$ cat src/rtl/pipe_adder_if.sv
// ---------------------------------------------------------------------------
// pipe_adder_if -- operand/result bus of the pipelined adder.
//
// Groups the input handshake (in_valid/in_ready), the operand set
// (a, b, carry_in, sub), the output handshake (out_valid/out_ready) and the
// result fields (sum, carry_out, overflow, zero).
//
// Modports:
//   master -- producer/consumer side: drives operands, in_valid, out_ready.
//   slave  -- the adder: drives in_ready, out_valid and the result fields.
// ---------------------------------------------------------------------------
interface pipe_adder_if #(
   parameter int WIDTH = 8
);
   // input side
   logic             in_valid;
   logic             in_ready;
   logic [WIDTH-1:0] a;
   logic [WIDTH-1:0] b;
   logic             carry_in;
   logic             sub;

   // output side
   logic             out_valid;
   logic             out_ready;
   logic [WIDTH-1:0] sum;
   logic             carry_out;
   logic             overflow;
   logic             zero;

   modport master (
      output in_valid, a, b, carry_in, sub, out_ready,
      input  in_ready, out_valid, sum, carry_out, overflow, zero
   );

   modport slave (
      input  in_valid, a, b, carry_in, sub, out_ready,
      output in_ready, out_valid, sum, carry_out, overflow, zero
   );
endinterface

$ cat src/rtl/pipe_adder.sv
// ---------------------------------------------------------------------------
// pipe_adder -- carry-pipelined adder/subtractor with valid/ready flow control.
//
// The WIDTH-bit addition is split into STAGES = WIDTH/CHUNK chunks. Stage k
// adds operand chunk k plus the carry registered by stage k-1, so the carry
// chain per cycle is only CHUNK bits long. Operand chunks not yet consumed
// travel forward with the carry (skew), and the already-computed low sum
// chunks travel forward with it too (deskew), so the full result is aligned
// in the last stage, which doubles as the output register. Latency is STAGES
// cycles; throughput is one operand set per cycle.
//
// Ports:
//   clk  -- clock, rising edge
//   rst  -- synchronous, active-high reset; clears valid bits and outputs
//   bus  -- pipe_adder_if.slave:
//           in_valid/in_ready   operand handshake, in_ready = !out_valid || out_ready
//           a, b                operands
//           carry_in            LSB carry (add mode only)
//           sub                 0: a+b+carry_in, 1: a-b
//           out_valid/out_ready result handshake
//           sum                 result modulo 2^WIDTH
//           carry_out           MSB carry (sub mode: 1 = no borrow)
//           overflow            signed overflow
//           zero                sum == 0
// ---------------------------------------------------------------------------
module pipe_adder #(
   parameter int WIDTH = 8,
   parameter int CHUNK = 2
) (
   input logic         clk,
   input logic         rst,
   pipe_adder_if.slave bus
);

   localparam int STAGES = WIDTH / CHUNK;

   if ((WIDTH % CHUNK) != 0 || CHUNK < 1) begin : g_chunk_check
      $error("pipe_adder: WIDTH must be a positive multiple of CHUNK");
   end

   // ------------------------------------------------------------------------
   // Stage registers. Index k is the register written by stage k; the last
   // index is the output register. Operands are kept at full width and the
   // chunks a stage no longer needs are simply never read again.
   // ------------------------------------------------------------------------
   logic [STAGES-1:0] vld_q, vld_d;
   logic [STAGES-1:0] cy_q,  cy_d;
   logic [WIDTH-1:0]  a_q   [STAGES];
   logic [WIDTH-1:0]  a_d   [STAGES];
   logic [WIDTH-1:0]  b_q   [STAGES];   // b already inverted in sub mode
   logic [WIDTH-1:0]  b_d   [STAGES];
   logic [WIDTH-1:0]  sum_q [STAGES];   // low chunks filled in so far
   logic [WIDTH-1:0]  sum_d [STAGES];
   logic              ovf_q, ovf_d;
   logic              zero_q, zero_d;

   // single shared advance enable: the whole pipe moves or the whole pipe holds
   logic              adv;

   // per-stage working values, reused on every loop iteration
   int                prv;
   logic              stage_in_vld;
   logic [WIDTH-1:0]  op_a;
   logic [WIDTH-1:0]  op_b;
   logic              op_cin;
   logic [WIDTH-1:0]  part_sum;
   logic [CHUNK:0]    chunk_res;
   logic              msb_cin;

   always_comb begin
      // NOTE: every variable gets a default before any branch so no path can
      // leave one unassigned; that is what keeps this block free of latches.
      adv          = !vld_q[STAGES-1] || bus.out_ready;
      vld_d        = vld_q;
      cy_d         = cy_q;
      a_d          = a_q;
      b_d          = b_q;
      sum_d        = sum_q;
      ovf_d        = ovf_q;
      zero_d       = zero_q;
      prv          = 0;
      stage_in_vld = 1'b0;
      op_a         = '0;
      op_b         = '0;
      op_cin       = 1'b0;
      part_sum     = '0;
      chunk_res    = '0;
      msb_cin      = 1'b0;

      if (adv) begin
         for (int k = 0; k < STAGES; k++) begin
            // NOTE: the working values are blocking assignments on purpose:
            // each iteration reads what it has just computed, never last
            // cycle's value.
            prv = (k == 0) ? 0 : k - 1;
            if (k == 0) begin
               // stage 0 captures the operand set; subtraction is a + ~b + 1
               stage_in_vld = bus.in_valid;
               op_a         = bus.a;
               op_b         = bus.sub ? ~bus.b : bus.b;
               op_cin       = bus.sub | bus.carry_in;
               part_sum     = '0;
            end else begin
               stage_in_vld = vld_q[prv];
               op_a         = a_q[prv];
               op_b         = b_q[prv];
               op_cin       = cy_q[prv];
               part_sum     = sum_q[prv];
            end

            chunk_res = {1'b0, op_a[k*CHUNK +: CHUNK]}
                      + {1'b0, op_b[k*CHUNK +: CHUNK]}
                      + {{CHUNK{1'b0}}, op_cin};
            part_sum[k*CHUNK +: CHUNK] = chunk_res[CHUNK-1:0];

            // valid always shifts (bubbles included); data only moves with a
            // real operand set so idle stages, and the outputs, stay quiet
            vld_d[k] = stage_in_vld;
            if (stage_in_vld) begin
               a_d[k]   = op_a;
               b_d[k]   = op_b;
               sum_d[k] = part_sum;
               cy_d[k]  = chunk_res[CHUNK];
            end
         end

         // After the loop the working values describe the last stage: the
         // carry into the MSB is recovered from the MSB sum bit and operands.
         msb_cin = op_a[WIDTH-1] ^ op_b[WIDTH-1] ^ part_sum[WIDTH-1];
         if (stage_in_vld) begin
            ovf_d  = msb_cin ^ chunk_res[CHUNK];
            zero_d = (part_sum == '0);
         end
      end
   end

   always_ff @(posedge clk) begin
      if (rst) begin
         // NOTE: only control state and the visible result fields are reset;
         // intermediate operand/partial-sum registers are qualified by their
         // valid bits, so their contents after reset never matter.
         vld_q               <= '0;
         cy_q[STAGES-1]      <= 1'b0;
         sum_q[STAGES-1]     <= '0;
         ovf_q               <= 1'b0;
         zero_q              <= 1'b0;
      end else begin
         vld_q  <= vld_d;
         cy_q   <= cy_d;
         a_q    <= a_d;
         b_q    <= b_d;
         sum_q  <= sum_d;
         ovf_q  <= ovf_d;
         zero_q <= zero_d;
      end
   end

   assign bus.in_ready  = adv;
   assign bus.out_valid = vld_q[STAGES-1];
   assign bus.sum       = sum_q[STAGES-1];
   assign bus.carry_out = cy_q[STAGES-1];
   assign bus.overflow  = ovf_q;
   assign bus.zero      = zero_q;

endmodule

$ cat src/flat_wrapper.sv
// flat-port wrapper written by rule: the top's interface ports become plain ports
module pipe_adder_flat 
#(
   parameter int WIDTH = 8,
   parameter int CHUNK = 2
)
  (clk, rst, bus_in_valid, bus_a, bus_b, bus_carry_in, bus_sub, bus_out_ready, bus_in_ready, bus_out_valid, bus_sum, bus_carry_out, bus_overflow, bus_zero);
  pipe_adder_if #(.WIDTH(WIDTH)) bus_i ();
  input logic clk;
  input logic rst;
  input wire logic [$bits(bus_i.in_valid)-1:0] bus_in_valid;
  input wire logic [$bits(bus_i.a)-1:0] bus_a;
  input wire logic [$bits(bus_i.b)-1:0] bus_b;
  input wire logic [$bits(bus_i.carry_in)-1:0] bus_carry_in;
  input wire logic [$bits(bus_i.sub)-1:0] bus_sub;
  input wire logic [$bits(bus_i.out_ready)-1:0] bus_out_ready;
  output wire logic [$bits(bus_i.in_ready)-1:0] bus_in_ready;
  output wire logic [$bits(bus_i.out_valid)-1:0] bus_out_valid;
  output wire logic [$bits(bus_i.sum)-1:0] bus_sum;
  output wire logic [$bits(bus_i.carry_out)-1:0] bus_carry_out;
  output wire logic [$bits(bus_i.overflow)-1:0] bus_overflow;
  output wire logic [$bits(bus_i.zero)-1:0] bus_zero;
  assign bus_i.in_valid = bus_in_valid;
  assign bus_i.a = bus_a;
  assign bus_i.b = bus_b;
  assign bus_i.carry_in = bus_carry_in;
  assign bus_i.sub = bus_sub;
  assign bus_i.out_ready = bus_out_ready;
  assign bus_in_ready = bus_i.in_ready;
  assign bus_out_valid = bus_i.out_valid;
  assign bus_sum = bus_i.sum;
  assign bus_carry_out = bus_i.carry_out;
  assign bus_overflow = bus_i.overflow;
  assign bus_zero = bus_i.zero;
  pipe_adder #(.WIDTH(WIDTH), .CHUNK(CHUNK)) u_core (.clk(clk), .rst(rst), .bus(bus_i));
endmodule
$ cat config.mk
export PLATFORM = asap7
export DESIGN_NAME = pipe_adder_flat
export DESIGN_NICKNAME = d
export VERILOG_FILES = /design/src/rtl/pipe_adder_if.sv /design/src/rtl/pipe_adder.sv /design/src/flat_wrapper.sv
export SDC_FILE = /design/constraint.sdc
export NUM_CORES = 1
export LEC_CHECK = 0
export BUFFER_PORTS_ARGS = -buffer_cell BUFx2_ASAP7_75t_R
export CAP_MARGIN = 15
export CORE_ASPECT_RATIO = 1.1
export CORE_MARGIN = 3
export CORE_UTILIZATION = 55
export CORNER = TC
export DETAILED_ROUTE_END_ITERATION = 12
export GPL_TIMING_DRIVEN = 1
export PLACE_DENSITY = 0.79
export SLEW_MARGIN = 0
export SYNTH_ARGS = -nofsm -noshare
export SYNTH_HDL_FRONTEND = slang
export SYNTH_SLANG_ARGS = --single-unit
$ cat constraint.sdc
# times in ps, capacitances in fF
create_clock -name clk -period 590 [get_ports clk]
set_clock_uncertainty 10 [all_clocks]
set_input_delay 118 -clock clk [delete_from_list [all_inputs] [get_ports clk]]
set_output_delay 118 -clock clk [all_outputs]
set_load 3 [all_outputs]
$ cat asap7_excerpts/config.mk
# Some lines of asap7/config.mk
# The design's config.mk overrides what is set with ?=.
export DONT_USE_CELLS          = *x1p*_ASAP7* *xp*_ASAP7*
export DONT_USE_CELLS          += SDF* ICG*
export MIN_ROUTING_LAYER       ?= M2
export MIN_CLK_ROUTING_LAYER   ?= M4
export MAX_ROUTING_LAYER       ?= M7
$ cat asap7_excerpts/tech.lef
# Some lines of asap7/lef/asap7_tech_1x_201209.lef
LAYER M2
  TYPE ROUTING ;
  DIRECTION HORIZONTAL ;
  WIDTH 0.018 ;
  PITCH 0.045 0.036 ;
END M2
LAYER M3
  TYPE ROUTING ;
  DIRECTION VERTICAL ;
  PITCH 0.036 ;
  WIDTH 0.018 ;
END M3
LAYER M4
  TYPE ROUTING ;
  DIRECTION HORIZONTAL ;
  PITCH 0.048 ;
  WIDTH 0.024 ;
END M4
LAYER M5
  TYPE ROUTING ;
  DIRECTION VERTICAL ;
  PITCH 0.048 ;
  WIDTH 0.024 ;
END M5
LAYER M6
  TYPE ROUTING ;
  DIRECTION HORIZONTAL ;
  PITCH 0.064 ;
  WIDTH 0.032 ;
END M6
LAYER M7
  TYPE ROUTING ;
  DIRECTION VERTICAL ;
  PITCH 0.064 ;
  WIDTH 0.032 ;
  TYPE ROUTING ;
  DIRECTION VERTICAL ;
END M7
# Some lines of asap7/lef/asap7sc7p5t_28_R_1x_220121a.lef
SITE asap7sc7p5t
  CLASS CORE ;
  SIZE 0.054 BY 0.270 ;
END asap7sc7p5t
$ cat asap7_excerpts/setRC.tcl
# Some lines of asap7/setRC.tcl
# kohm/um and fF/um, for estimates until the routed wires are extracted.
set_layer_rc -layer M2 -resistance 4.62311E-02 -capacitance 1.84542E-01
set_layer_rc -layer M3 -resistance 3.63251E-02 -capacitance 1.53955E-01
set_layer_rc -layer M4 -resistance 2.03083E-02 -capacitance 1.89434E-01
set_layer_rc -layer M5 -resistance 1.93005E-02 -capacitance 1.71593E-01
set_layer_rc -layer M6 -resistance 1.18619E-02 -capacitance 1.76146E-01
set_layer_rc -layer M7 -resistance 1.25311E-02 -capacitance 1.47030E-01
set_wire_rc -signal -resistance 3.23151E-02 -capacitance 1.73323E-01
set_wire_rc -clock -resistance 5.13971E-02 -capacitance 1.44549E-01
$ cat asap7_excerpts/cells.lib
/* An excerpt, not the whole library; the values are those that the flow read. Cells: for some kinds
   of gate, the type with the most instances after synthesis (run 1). It also covers part of the
   worst setup path after synthesis (run 1). Some of that path's arcs have their delay table, in
   full. Of an arc's conditions, only those that set its delay on the path are kept. Units and
   nominal conditions, the same in each file, are given once. Everything else is left out. */
/* asap7/lib/NLDM/asap7sc7p5t_AO_RVT_TT_nldm_211120.lib.gz */
library (asap7sc7p5t_AO_RVT_TT_nldm_211120) {
  delay_model : table_lookup;
  capacitive_load_unit (1,ff);
  leakage_power_unit : "1pW";
  time_unit : "1ps";
  voltage_unit : "1V";
  input_threshold_pct_fall : 50;
  input_threshold_pct_rise : 50;
  nom_temperature : 25;
  nom_voltage : 0.7;
  output_threshold_pct_fall : 50;
  output_threshold_pct_rise : 50;
  slew_lower_threshold_pct_fall : 10;
  slew_lower_threshold_pct_rise : 10;
  slew_upper_threshold_pct_fall : 90;
  slew_upper_threshold_pct_rise : 90;
  operating_conditions (PVT_0P7V_25C) {
    process : 1;
    temperature : 25;
    voltage : 0.7;
  }
  lu_table_template (delay_template_7x7_x1) {
    variable_1 : input_net_transition;
    variable_2 : total_output_net_capacitance;
  }
  cell (AO21x1_ASAP7_75t_R) {
    area : 0.08748;
    pin (Y) {
      direction : output;
      function : "(A1 * A2) + (B)";
      timing () {
        related_pin : "B";
        timing_sense : positive_unate;
        timing_type : combinational;
        when : "(!A1 * A2)";
        cell_rise (delay_template_7x7_x1) {
          index_1 ("5, 10, 20, 40, 80, 160, 320");
          index_2 ("0.72, 1.44, 2.88, 5.76, 11.52, 23.04, 46.08");
          values ( \
            "13.7514, 16.8361, 22.6744, 34.1131, 56.8478, 102.229, 192.947", \
            "15.5146, 18.6053, 24.4576, 35.9069, 58.6537, 104.035, 194.757", \
            "18.483, 21.5831, 27.4473, 38.9215, 61.6826, 107.088, 197.803", \
            "22.6296, 25.7789, 31.7062, 43.225, 65.9805, 111.4, 202.116", \
            "28.2606, 31.4882, 37.377, 48.9099, 71.7842, 117.224, 207.939", \
            "35.554, 38.9825, 44.9759, 56.4801, 79.2972, 124.937, 215.767", \
            "44.4972, 48.3504, 54.6345, 66.1689, 88.9844, 134.457, 225.524" \
          );
        }
      }
    }
    pin (A1) {
      direction : input;
      capacitance : 0.556025;
      rise_capacitance : 0.556025;
      fall_capacitance : 0.547479;
    }
    pin (A2) {
      direction : input;
      capacitance : 0.57002;
      rise_capacitance : 0.57002;
      fall_capacitance : 0.56961;
    }
    pin (B) {
      direction : input;
      capacitance : 0.570737;
      rise_capacitance : 0.56451;
      fall_capacitance : 0.570737;
    }
  }
  cell (AOI21x1_ASAP7_75t_R) {
    area : 0.11664;
    leakage_power () {
      value : 126.959;
    }
    pin (Y) {
      direction : output;
      function : "(!A1 * !B) + (!A2 * !B)";
    }
    pin (A1) {
      direction : input;
      capacitance : 1.11252;
      rise_capacitance : 1.09883;
      fall_capacitance : 1.11252;
    }
    pin (A2) {
      direction : input;
      capacitance : 0.963289;
      rise_capacitance : 0.963289;
      fall_capacitance : 0.962465;
    }
    pin (B) {
      direction : input;
      capacitance : 1.13437;
      rise_capacitance : 1.13437;
      fall_capacitance : 1.1324;
    }
  }
}
/* asap7/lib/NLDM/asap7sc7p5t_INVBUF_RVT_TT_nldm_220122.lib.gz */
library (asap7sc7p5t_INVBUF_RVT_TT_nldm_211120) {
  cell (INVx1_ASAP7_75t_R) {
    area : 0.04374;
    leakage_power () {
      value : 51.1588;
    }
    pin (Y) {
      direction : output;
      function : "!A";
    }
    pin (A) {
      direction : input;
      capacitance : 0.619928;
      rise_capacitance : 0.619928;
      fall_capacitance : 0.619647;
    }
  }
}
/* asap7/lib/NLDM/asap7sc7p5t_SEQ_RVT_TT_nldm_220123.lib */
library (asap7sc7p5t_SEQ_RVT_TT_nldm_220123) {
  cell (DFFHQNx1_ASAP7_75t_R) {
    area : 0.2916;
    leakage_power () {
      value : 229.737;
    }
    pin (QN) {
      direction : output;
      function : "IQN";
    }
    pin (CLK) {
      direction : input;
      capacitance : 0.474736;
      rise_capacitance : 0.474467;
      fall_capacitance : 0.474736;
    }
    pin (D) {
      direction : input;
      capacitance : 0.558822;
      rise_capacitance : 0.558822;
      fall_capacitance : 0.555706;
    }
    ff (IQN,IQNN) {
      clocked_on : "CLK";
      next_state : "!D";
    }
  }
}
/* asap7/lib/NLDM/asap7sc7p5t_SIMPLE_RVT_TT_nldm_211120.lib.gz */
library (asap7sc7p5t_SIMPLE_RVT_TT_nldm_211120) {
  lu_table_template (delay_template_7x7_x1) {
    variable_1 : input_net_transition;
    variable_2 : total_output_net_capacitance;
  }
  cell (AND3x1_ASAP7_75t_R) {
    area : 0.08748;
    leakage_power () {
      value : 100.76;
    }
    pin (Y) {
      direction : output;
      function : "(A * B * C)";
    }
    pin (A) {
      direction : input;
      capacitance : 0.589755;
      rise_capacitance : 0.589102;
      fall_capacitance : 0.589755;
    }
    pin (B) {
      direction : input;
      capacitance : 0.553015;
      rise_capacitance : 0.553015;
      fall_capacitance : 0.541101;
    }
    pin (C) {
      direction : input;
      capacitance : 0.55229;
      rise_capacitance : 0.55229;
      fall_capacitance : 0.539277;
    }
  }
  cell (AND4x2_ASAP7_75t_R) {
    area : 0.11664;
    pin (Y) {
      direction : output;
      function : "(A * B * C * D)";
      timing () {
        related_pin : "C";
        timing_sense : positive_unate;
        timing_type : combinational;
        cell_rise (delay_template_7x7_x1) {
          index_1 ("5, 10, 20, 40, 80, 160, 320");
          index_2 ("1.44, 2.88, 5.76, 11.52, 23.04, 46.08, 92.16");
          values ( \
            "35.3745, 40.118, 47.7964, 60.8338, 84.5461, 130.48, 221.766", \
            "36.4583, 41.1861, 48.8631, 61.8993, 85.6117, 131.555, 222.85", \
            "38.2882, 43.0265, 50.7215, 63.7453, 87.4678, 133.407, 224.706", \
            "41.8059, 46.535, 54.1687, 67.2168, 90.9541, 136.886, 228.188", \
            "47.6268, 52.4955, 60.3749, 73.5749, 97.4174, 143.381, 234.701", \
            "56.9291, 62.0109, 70.018, 83.418, 107.527, 153.92, 245.118", \
            "70.0443, 75.5164, 83.9591, 97.5264, 121.728, 168, 259.642" \
          );
        }
      }
    }
    pin (A) {
      direction : input;
      capacitance : 0.594102;
      rise_capacitance : 0.593134;
      fall_capacitance : 0.594102;
    }
    pin (B) {
      direction : input;
      capacitance : 0.551155;
      rise_capacitance : 0.551155;
      fall_capacitance : 0.540222;
    }
    pin (C) {
      direction : input;
      capacitance : 0.548683;
      rise_capacitance : 0.548683;
      fall_capacitance : 0.536434;
    }
    pin (D) {
      direction : input;
      capacitance : 0.565816;
      rise_capacitance : 0.565816;
      fall_capacitance : 0.553128;
    }
  }
}
# Cells and area after synthesis (run 1), for the excerpt's cell types
[synth_cells_by_type] lib_cell="DFFHQNx1" count=54 area_um2=15.746
[synth_cells_by_type] lib_cell="INVx1" count=47 area_um2=2.056
[synth_cells_by_type] lib_cell="AOI21x1" count=27 area_um2=3.149
[synth_cells_by_type] lib_cell="AND3x1" count=22 area_um2=1.925
[synth_cells_by_type] lib_cell="AND4x2" count=8 area_um2=0.933
[synth_cells_by_type] lib_cell="AO21x1" count=5 area_um2=0.437
[synth_cells_by_type] lib_cell="types not in the excerpt (24)" count=99 area_um2=11.402
[synth_cells_by_type] lib_cell="all cells" count=262 area_um2=35.648

# Slew, load and delay along the worst setup path after synthesis (run 1)
# OpenSTA, ideal clock, no wires.
[synth_path_start] path_kind="input -> register" port_arrival_ps=118.0
[synth_path_arcs] lib_cell="BUFx3" arc="A->Y" edges="fall->fall" input_slew_ps=0.0 output_load_fF=8.18 cell_delay_ps=23.7 t_out_ps=141.7
[synth_path_arcs] lib_cell="XOR2x2" arc="B->Y" edges="fall->fall" input_slew_ps=22.7 output_load_fF=2.00 cell_delay_ps=32.4 t_out_ps=174.1
[synth_path_arcs] lib_cell="FAx1" arc="B->CON" edges="fall->rise" input_slew_ps=13.8 output_load_fF=2.00 cell_delay_ps=33.5 t_out_ps=207.6
[synth_path_arcs] lib_cell="FAx1" arc="B->CON" edges="rise->fall" input_slew_ps=54.3 output_load_fF=0.54 cell_delay_ps=27.6 t_out_ps=235.1
[synth_path_arcs] lib_cell="FAx1" arc="CON->SN" edges="fall->rise" input_slew_ps=29.7 output_load_fF=0.55 cell_delay_ps=17.8 t_out_ps=253.0
[synth_path_arcs] lib_cell="AND4x2" arc="C->Y" edges="rise->rise" input_slew_ps=33.5 output_load_fF=0.56 cell_delay_ps=37.8 t_out_ps=290.8
[synth_path_arcs] lib_cell="AO21x1" arc="B->Y" edges="rise->rise" input_slew_ps=12.9 output_load_fF=0.56 cell_delay_ps=15.7 t_out_ps=306.4
[synth_path_end] arrival_ps=306.4 required_time_ps=560.3 slack_ps=253.9

==> results of run 1 <==
through the flow:
step	utilization, %	hold slack, ps	cell area (um^2)	setup WS, ps	power, W
4_1_cts	61.6	40.8	38.0	202	0.000264
2_1_floorplan	-	40.7	35.6	254	0.000216
5_1_grt	61.6	42.9	38.0	186	0.000272
6_report	61.6	40.0	38.0	199	0.000262
3_5_place_dp	60.6	42.5	37.4	203	0.000222
3_3_place_gp	60.6	41.9	37.4	204	0.000221
synth_stat cells (all sizes together):
master,n
AO21,12
NOR2,3
BUF,24
AND2,2
XOR2,4
XNOR2,5
OA21,7
INV,49
OR2,1
AND4,16
DFFHQN,54
AND3,23
FA,8
OR3,12
OA211,10
AOI21,27
NAND2,3
OR4,2
critical path: stages:
cell and delay [ps]:
BUFx2 18, NOR2x2 36, INVx5 43, BUFx2 39
power by group:
group | switching, W | total [W] | internal (W)
Sequential | 0.0000146 | 0.000156 | 0.000142
Clock | 0.0000346 | 0.0000460 | 0.0000114
Combinational | 0.0000300 | 0.0000597 | 0.0000298
Total | 0.0000792 | 0.000262 | 0.000183
cell families (layout without fill, tap and decap cells):
kind of cell,count (synthesis),count (layout)
and+or+nand+nor,62,62
xor gates and xnor gates,9,9
adders and majority gates,8,8
DFF,54,54
AOI/OAI and AO/OA,56,56
buffers and inverters,73,91
path summary, 6_finish.rpt:
check / startpoint / slack [ps] / to / cells after the start
worst max-delay path: bus_out_ready / 199 / bus_in_ready / 4
worst min-delay path: u_core.sum_q[24] / 40 / u_core.sum_q[24] / 1
worst max register to register: u_core.vld_q[3] / 283 / u_core.a_q[20] / 4
worst min register to register: u_core.sum_q[24] / 40 / u_core.sum_q[24] / 1
area by class of cell:
type	count	area, um^2	area share (%)
clock buffers	5	0.365	0.959
clock inverters	3	0.248	0.652
inverters	49	2.22	5.83
multi-input cells	135	15.2	40.0
flip-flops and latches	54	15.7	41.4
well taps	60	1.75	4.60
repair buffers	34	2.48	6.52
layer usage:
layer  vias up  GRT usage [%]
M7           -              0
M6           0              0
M5           2          0.944
M4          13           3.10
M3          69           6.00
M2        1029           6.48
M1         867              -
registers in the layout, summed over array words and instances, names as in the netlist:
signal	flops
u_core.bus.zero	1
u_core.bus.overflow	1
u_core.cy_q	4
u_core.sum_q	12
u_core.a_q	12
u_core.bus.sum	8
u_core.b_q	12
u_core.vld_q	4
==> metrics.md, run 1 <==
| Metric | Value |
|---|---|
| Status | completed |
| First-pass GRT wire length | between 800 and 900 um |
| CP Data Required Time | about 460 ps |
| Simple-Gate Fraction of Synth Area | between 15 and 20% |
| Compound-cell area share of the yosys netlist | between 10% and 20% |
| Yosys warning count | 1 |
| Maximum vdd ir drop | ~0.0016 V |
| Detail Placement HPWL | approximately 430 um |
| Critical path arrival | ~260 ps |
| CP max FO | 45 |
| CP endpoint kind | output pin |
| Number of buffers created by CTS | 5 |
| Worst-Margin Slew | between 100 and 150 ps |
| Post-CTS Setup Inserts | 0 |
| Root Buffer | BUFx2 |
| Core Rows | 30 |
| Initial DRC count | 36 |
| Slew headroom | between 50 and 60% |
| CTS tree | built |
| Remaining routing DRC violations | 0 |
| Max Slew Vio Count | 0 |
| GRT overflow | 0 |
| Die footprint | 198 um^2 |
| WL per Instance | approximately 1.5 um |
| DRT Pass-1 Iters | 2 |
| Max-cap violation count | 0 |
| Final Setup Violations | 0 |
| Final Non-Filler Cells | 340 |
| Antenna diodes | 0 |
| CP Launch Type | primary input |
| Antenna-violating nets left | 0 |
| Cell count after synthesis | about 260 |
| Final min period | between 300 and 400 ps |
| GP Congestion | around 0.53 |
| Num Clock Sinks | 54 |
| P&R area growth vs syn | 6.63% |
| Clk buf depth | 2 |
| Share of the yosys chip area belonging to registers | 44.2% |
| Vert. Die Dim | 14.4 um |
| M3 wire length | approximately 220 um |
| Area leader, netlist | DFFHQNx1 |
| Total Routing Usage GR | 3.34% |
| Vias in the first global route | roughly 2000 |
| DRT Wirelength | 517 um |
| IO Pins | 35 |
| Nets | around 300 |
| Seq cells post-synth | 54 |
| Pwr per Cell Area | approximately 6900 mW/mm^2 |
| Number of port buffers | 34 |
| Placed Cells | around 330 |
| Post-Syn Nets | just under 300 |
| Final setup TNS | 0 ps |
| Hold buffers post-CTS | 0 |
| Hold crit path type | reg2reg |
| Mean post-synth cell area | approximately 0.14 um^2 |
| Post-synth top area share | 44.2% |
| Commonest non-fill, non-tap cell in the layout | DFFHQNx1 |
| Hold Vio Cnt, Final | 0 |
| RSZ-0062 raised after global routing | no |
| Final worst-path cycle share | between 60% and 70% |
| M4 WL | 87 um |
| Area contributors post-synth | DFFHQNx1, AOI21x1, INVx1, AND3x1, FAx1 |
| Skew-Pair Late Insertion Delay | just under 60 ps |
| Max frequency | between 2 and 3 GHz |
| Commonest non-fill, non-tap cells in the layout | DFFHQNx1, INVx1, BUFx2 |
| Reg clk slew, reported paths | ~47 ps |
| Combinational family with the most area after synthesis | compound AO/OA/AOI/OAI gates |
| Wl on M2 | slightly below 200 um |
| Leakage | ~31 nW |
| Post-synthesis cell type count | 30 |
| Setup CP Type | in2out |
| Share of cells above drive strength 1 | roughly a third |
| Pin count of the biggest net entering global routing | between 40 and 50 |
| Post-CTS resize count | 0 |
| XOR/XNOR Fraction of Synth Area | slightly above 4% |
| Via density | approximately 5.8 |
| # fillers | 334 |
| Adder-Cell Fraction of Synth Area | ~4.6% |
| H-tree Lvls | 2 |
| Core ar. | 61.7 um^2 |
| Width of the die | ~14 um |
| Initial Util | around 58% |
| Vias | 1980 |
| Netlist Area Pre-Place | approximately 36 um^2 |
(Power assumes the default switching activity.)
==> run 2: changes to the inputs <==
--- a/config.mk
+++ b/config.mk
@@ -9,11 +9,11 @@
 export CAP_MARGIN = 15
 export CORE_ASPECT_RATIO = 1.1
 export CORE_MARGIN = 3
-export CORE_UTILIZATION = 55
+export CORE_UTILIZATION = 52
 export CORNER = TC
 export DETAILED_ROUTE_END_ITERATION = 12
 export GPL_TIMING_DRIVEN = 1
-export PLACE_DENSITY = 0.79
+export PLACE_DENSITY = 0.78
 export SLEW_MARGIN = 0
 export SYNTH_ARGS = -nofsm -noshare
 export SYNTH_HDL_FRONTEND = slang
==> constraint.sdc (replaced) <==
# times in ps, capacitances in fF
create_clock -name clk -period 345 [get_ports clk]
set_clock_uncertainty 10 [all_clocks]
set_input_delay 69 -clock clk [delete_from_list [all_inputs] [get_ports clk]]
set_output_delay 69 -clock clk [all_outputs]
set_load 3 [all_outputs]
==> metrics.md, run 2 (synthesis results as in run 1) <==
| Metric | Value |
|---|---|
| Status | completed |
| First-pass GRT wire length | 877 um |
| Number of port buffers | 34 |
| Post-CTS Setup Inserts | 0 |
| Post-CTS resize count | 0 |
| Vert. Die Dim | 14.7 um |
| FF-to-FF setup slack | around 55 ps |
| Critical path arrival | 228 ps |
| Util after Layout | 59.3% |
| Final Power | 0.000488 W |
| Core ar. | 65.5 um^2 |
| GRT overflow | 0 |
| Max frequency | about 3.3 GHz |
| H-tree Lvls | 2 |
| Width of the die | about 14 um |
| Worst R2R Path Depth | 7 |
| RR Startpoint | u_core.a_q[14] |
| Remaining routing DRC violations | 0 |
| Num Clock Sinks | between 50 and 60 |
| Core Rows | 31 |
| RSZ-0062 raised after global routing | no |
| Pin count of the biggest net entering global routing | 46 |
| Final Setup Violations | 0 |
| Final Cell Area | between 30 and 40 um^2 |
| M4 WL | 80 um |
| Maximum vdd ir drop | roughly 0.0028 V |
| CTS tree | built |
| Hold buffers post-CTS | 0 |
| Final worst-path cycle share | between 80% and 90% |
| CP Launch Type | flop |
| CP max FO | 45 |
| Wl on M2 | approximately 200 um |
| Pwr per Cell Area | approximately 13000 mW/mm^2 |
| Root Buffer | BUFx2 |
| Antenna-violating nets left | 0 |
| Max-cap violation count | 0 |
| Leakage | between 30 and 40 nW |
| Max Slew Vio Count | 0 |
| Worst hold stages | 3 |
| IO Pins | 35 |
| CP Data Required Time | ~270 ps |
| HP Start | bus_a[7] |
| Skew-Pair Late Insertion Delay | 59 ps |
| Placed Cells | between 300 and 400 |
| GP Congestion | 0.546 |
| P&R area growth vs syn | 8.96% |
| Slew headroom | 58.4% |
| Nets | ~310 |
| Largest regs | u_core.a_q: 12 flops, u_core.b_q: 12 flops, u_core.sum_q: 12 flops |
| Commonest non-fill, non-tap cells in the layout | DFFHQNx1, INVx1, BUFx2 |
| Final min period | a little over 300 ps |
| Initial DRC count | between 50 and 60 |
| CP endpoint kind | output pin |
| Via density | around 5.7 |
| Final Non-Filler Cells | around 350 |
| WL per Instance | between 1.5 and 2 um |
| Worst-Margin Slew | between 100 and 150 ps |
| Vias in the first global route | 1923 |
| Setup CP Type | reg2out |
| DRT Wirelength | between 500 and 600 um |
| Final setup TNS | 0 ps |
| Cell Area, Placed | approximately 38 um^2 |
| Die footprint | between 200 and 250 um^2 |
| R2R Path End | u_core.bus.zero |
| Hold crit path type | in2reg |
| Commonest non-fill, non-tap cell in the layout | DFFHQNx1 |
| Share of cells above drive strength 1 | roughly 33% |
| Total Routing Usage GR | under 10% |
| Number of buffers created by CTS | 5 |
| DRT Pass-1 Iters | 3 |
| Hold Vio Cnt, Final | 0 |
| Vias | about 2000 |
| Initial Util | between 50% and 60% |
| M3 wire length | 222 um |
| Detail Placement HPWL | about 420 um |
| Hold endpoint | u_core.a_q[31] |
| Reg clk slew, reported paths | about 48 ps |
| Antenna diodes | 0 |
| Clk buf depth | 2 |
==> run 2: cell count changes in the layout (fill, tap and decap cells not counted) <==
cell    before  now
BUFx3        0    3
INVx3        2    0
BUFx10       0    1
BUFx24       0    1
BUFx4f       0    1
INVx5        2    1
==> run 2: worst max-delay path by stage <==
stage,cells after the start,slack [ps],from,end
after floorplan,6,58,bus_sub,u_core.sum_q[25]
after global placement,6,44,bus_sub,u_core.sum_q[25]
after detailed placement,6,41,bus_sub,u_core.sum_q[25]
after CTS,3,37,u_core.vld_q[3],bus_in_ready
after global routing,3,24,u_core.vld_q[3],bus_in_ready
final,3,38,u_core.vld_q[3],bus_in_ready
==> run 2: per-stage QoR <==
stage          setup slack (ps)  hold WS [ps]
2_1_floorplan              57.9          40.7
3_3_place_gp               44.4          42.0
3_5_place_dp               40.9          42.6
4_1_cts                    37.1          25.7
5_1_grt                    24.4          22.3
6_report                   37.8          27.6
==> run 2: routing by layer <==
layer / share of wire [%] / GRT usage [%]
M5: 2.9 / 1.07
M4: 15 / 2.87
M7: 0 / 0
M6: 0 / 0
M3: 43 / 5.96
M2: 39 / 6.36
==> run 2: area by class of cell <==
type,count,area (um^2)
Fill cell,343,26.7
Sequential cell,54,15.7
Multi-Input combinational cell,135,15.2
Timing Repair Buffer,37,2.74
Inverter,49,2.22
Tap cell,62,1.81
Clock buffer,8,1.12
==> run 2: where the power goes <==
| group | total [W] | internal [W] | switching, W | leakage, nW |
|---|---|---|---|---|
| sequential | 0.000267 | 0.000242 | 0.0000249 | 12.2 |
| combinational | 0.000102 | 0.0000512 | 0.0000510 | 18.8 |
| clock | 0.000118 | 0.0000608 | 0.0000573 | 1.50 |
==> run 2: worst max-delay path: stages, from the launching register on <==
cell and delay (ps):
DFFHQNx1 69, NOR2x2 22, INVx5 30, BUFx2 38
==> run 3: changes to the inputs <==
--- a/config.mk
+++ b/config.mk
@@ -5,11 +5,12 @@
 export SDC_FILE = /design/constraint.sdc
 export NUM_CORES = 1
 export LEC_CHECK = 0
+export ABC_AREA = 1
 export BUFFER_PORTS_ARGS = -buffer_cell BUFx2_ASAP7_75t_R
 export CAP_MARGIN = 15
 export CORE_ASPECT_RATIO = 1.1
 export CORE_MARGIN = 3
-export CORE_UTILIZATION = 52
+export CORE_UTILIZATION = 53
 export CORNER = TC
 export DETAILED_ROUTE_END_ITERATION = 12
 export GPL_TIMING_DRIVEN = 1
==> metrics.md, run 3 <==
| Metric | Value |
|---|---|
| Status | completed |
| Post-Syn Nets | 360 |
| Largest regs | u_core.a_q: 12 flops, u_core.b_q: 12 flops, u_core.sum_q: 12 flops |
| Sequential Power Share | ~50% |
| FF-to-FF setup slack | about 75 ps |
| Worst R2R Path Depth | 5 |
| Clock share of power | 14.8% |
| Commonest non-fill, non-tap cells in the layout | INVx1, DFFHQNx1, BUFx2 |
| Share of cells above drive strength 1 | a little under 30% |
| Antenna-violating nets left | 0 |
| Maximum vdd ir drop | around 0.0025 V |
| CP endpoint kind | output pin |
| Antenna diodes | 0 |
| Hold crit path type | in2reg |
| GP Congestion | approximately 0.51 |
| R2R Path End | u_core.a_q[14] |
| Post-synthesis cell type count | 23 |
| DRT Wirelength | between 500 and 600 um |
| Max Slew Vio Count | 0 |
| Hold endpoint | u_core.a_q[26] |
| Number of port buffers | 34 |
| Max frequency | about 3.1 GHz |
| Commonest non-fill, non-tap cell in the layout | INVx1 |
| Worst Path Buf+Inv | 2 |
| Pint | about 0.00033 W |
| Worst hold stages | 3 |
| Pin count of the biggest net entering global routing | 24 |
| Hold buffers post-CTS | 0 |
| DRT Pass-1 Iters | 2 |
| CP Data Required Time | approximately 270 ps |
| Area leader, netlist | DFFHQNx1 |
| CP peak stage delay | about 76 ps |
| Top cells by count, synth | INVx1, DFFHQNx1, NAND2x1, NOR2x1, OAI21x1 |
| Post-synth top area share | a little under two fifths |
| Yosys warning count | 1 |
| Cell count after synthesis | between 300 and 400 |
| Initial DRC count | 14 |
| Worst-Margin Slew | between 100 and 150 ps |
| Pwr per Cell Area | approximately 11000 mW/mm^2 |
| RR Startpoint | u_core.vld_q[3] |
| Final setup TNS | 0 ps |
| Clk buf depth | 2 |
| Number of buffers created by CTS | 5 |
| CP max FO | 23 |
| HP Start | bus_a[2] |
| Via density | 5.11 |
| GRT overflow | 0 |
| Netlist Area Pre-Place | around 43 um^2 |
| Wl on M2 | approximately 220 um |
| Nets | approximately 380 |
| CP Launch Type | flop |
| P&R area growth vs syn | 7.53% |
| Cell with the most instances after synthesis | INVx1 |
| Critical path arrival | around 240 ps |
| Detail Placement HPWL | approximately 470 um |
| Root Buffer | BUFx2 |
| RSZ-0062 raised after global routing | no |
| Post-CTS Setup Inserts | 0 |
| Worst path slowest cell | DFFHQNx1 |
| Crit path cell chain | NOR2x2 -> INVx4 -> BUFx2 |
| Comb power frac | between 30% and 40% |
| Setup CP Type | reg2out |
| IO Pins | 35 |
| H-tree Lvls | 2 |
| M4 WL | 79 um |
| First-pass GRT wire length | 967 um |
| Vert. Die Dim | approximately 15 um |
| Cell family contributing the most delay on the critical path | buffers and inverters |
| Core ar. | approximately 80 um^2 |
| Total Routing Usage GR | approximately 3.2% |
| M3 wire length | between 200 and 250 um |
| Core Rows | 34 |
| Final worst-path cycle share | a little over nine tenths |
| Vias | 2158 |
| Share of the yosys chip area belonging to registers | between 30 and 40% |
| Initial Util | roughly 55% |
| Width of the die | 14.6 um |
| Skew-Pair Late Insertion Delay | 60 ps |
| Vias in the first global route | around 2200 |
| Max-cap violation count | 0 |
| Hold Vio Cnt, Final | 0 |
| WL per Instance | 1.30 um |
| Area contributors post-synth | DFFHQNx1, NAND3x1, NAND2x1, NAND2x2, OAI21x1 |
| Num Clock Sinks | 54 |
| Final Power | 0.000516 W |
| Post-CTS resize count | 0 |
| Switching power | about 0.00018 W |
| Slew headroom | between 60 and 70% |
| Final Setup Violations | 0 |
| Final min period | between 300 and 400 ps |
| Leakage | 35.2 nW |
| Seq cells post-synth | 54 |
| CTS tree | built |
| Die footprint | about 220 um^2 |
| Remaining routing DRC violations | 0 |
| Synth async-reset ratio | 0% |
| Sw Share | around 36% |
| Synth Flop Type | DFFHQNx1 |
| Mean post-synth cell area | approximately 0.13 um^2 |
| Reg clk slew, reported paths | ~50 ps |
==> run 3: cell types whose count changed after synthesis, moves of 10 or more <==
cell,before,now
AND3x1,22,1
AOI21x1,27,1
OAI21x1,0,26
NAND2x2,0,21
NAND2x1,3,38
OA211x2,10,0
NAND3x1,0,24
NOR2x1,2,32
INVx1,47,68
OR3x1,11,0
==> run 3: worst reg2reg max path, stage by stage, from the launching register on <==
cell and delay (ps):
DFFHQNx1 76, NOR2x2 22, INVx4 35, NAND2x2 73
NAND2x1 23, NAND2x1 15
==> run 3: cell families (layout without fill, tap and decap cells) <==
kind of cell | count (synthesis) | in the layout | share of synthesized area (%)
AOI/OAI and AO/OA | 37 | 37 | 9.74
xor gates and xnor gates | 9 | 9 | 3.37
adders and majority gates | 8 | 8 | 3.82
buffers and inverters | 93 | 117 | 12.7
DFF | 54 | 54 | 36.8
and+or+nand+nor | 129 | 129 | 33.6
==> run 3: final cells by class <==
class | instances | area, um^2
Fill cell | 418 | 32.3
Clock inverter | 2 | 0.175
Clock buffer | 5 | 0.365
Inverter | 70 | 3.12
Tap cell | 68 | 1.98
Timing Repair Buffer | 40 | 3.00
Multi-Input combinational cell | 183 | 21.6
Sequential cell | 54 | 15.7
==> run 3: layer usage <==
metal | global-route usage, % | part of all wire [%]
M7 | 0 | 0
M6 | 0 | 0
M5 | 0.681 | 1.3
M4 | 2.93 | 14
M3 | 5.75 | 44
M2 | 6.34 | 41
==> run 3: worst max path at each step <==
stage / slack, ps / depth (start not counted) / start / end
2_1_floorplan: 62 / 6 / bus_sub / u_core.sum_q[25]
3_3_place_gp: 57 / 6 / bus_sub / u_core.sum_q[25]
3_5_place_dp: 53 / 6 / bus_sub / u_core.sum_q[25]
4_1_cts: 19 / 3 / u_core.vld_q[3] / bus_in_ready
5_1_grt: 8 / 3 / u_core.vld_q[3] / bus_in_ready
6_report: 22 / 3 / u_core.vld_q[3] / bus_in_ready
==> run 3: per-stage QoR <==
step | instance area [um^2] | instances | setup slack (ps) | hold slack, ps | utilization, %
final | 46.0 | 422 | 21.8 | 12.1 | 58.7
after global routing | 46.0 | 422 | 8.01 | 8.44 | 58.7
after CTS | 46.0 | 422 | 18.7 | 11.1 | 58.7
after detailed placement | 45.5 | 415 | 53.3 | 54.8 | 58.1
after global placement | 45.5 | 415 | 57.5 | 53.7 | 58.1
after floorplan | 42.8 | 330 | 62.0 | 52.4 | -
==> run 3: power groups by stage <==
stage / Clock, W / Sequential, W / Combinational (W)
finish: 0.0000762 / 0.000257 / 0.000183
CTS: 0.0000782 / 0.000257 / 0.000186
detailed placement: 0 / 0.000266 / 0.000185
floorplan: 0 / 0.000264 / 0.000171
global route: 0.0000839 / 0.000259 / 0.000196
global placement: 0 / 0.000265 / 0.000183
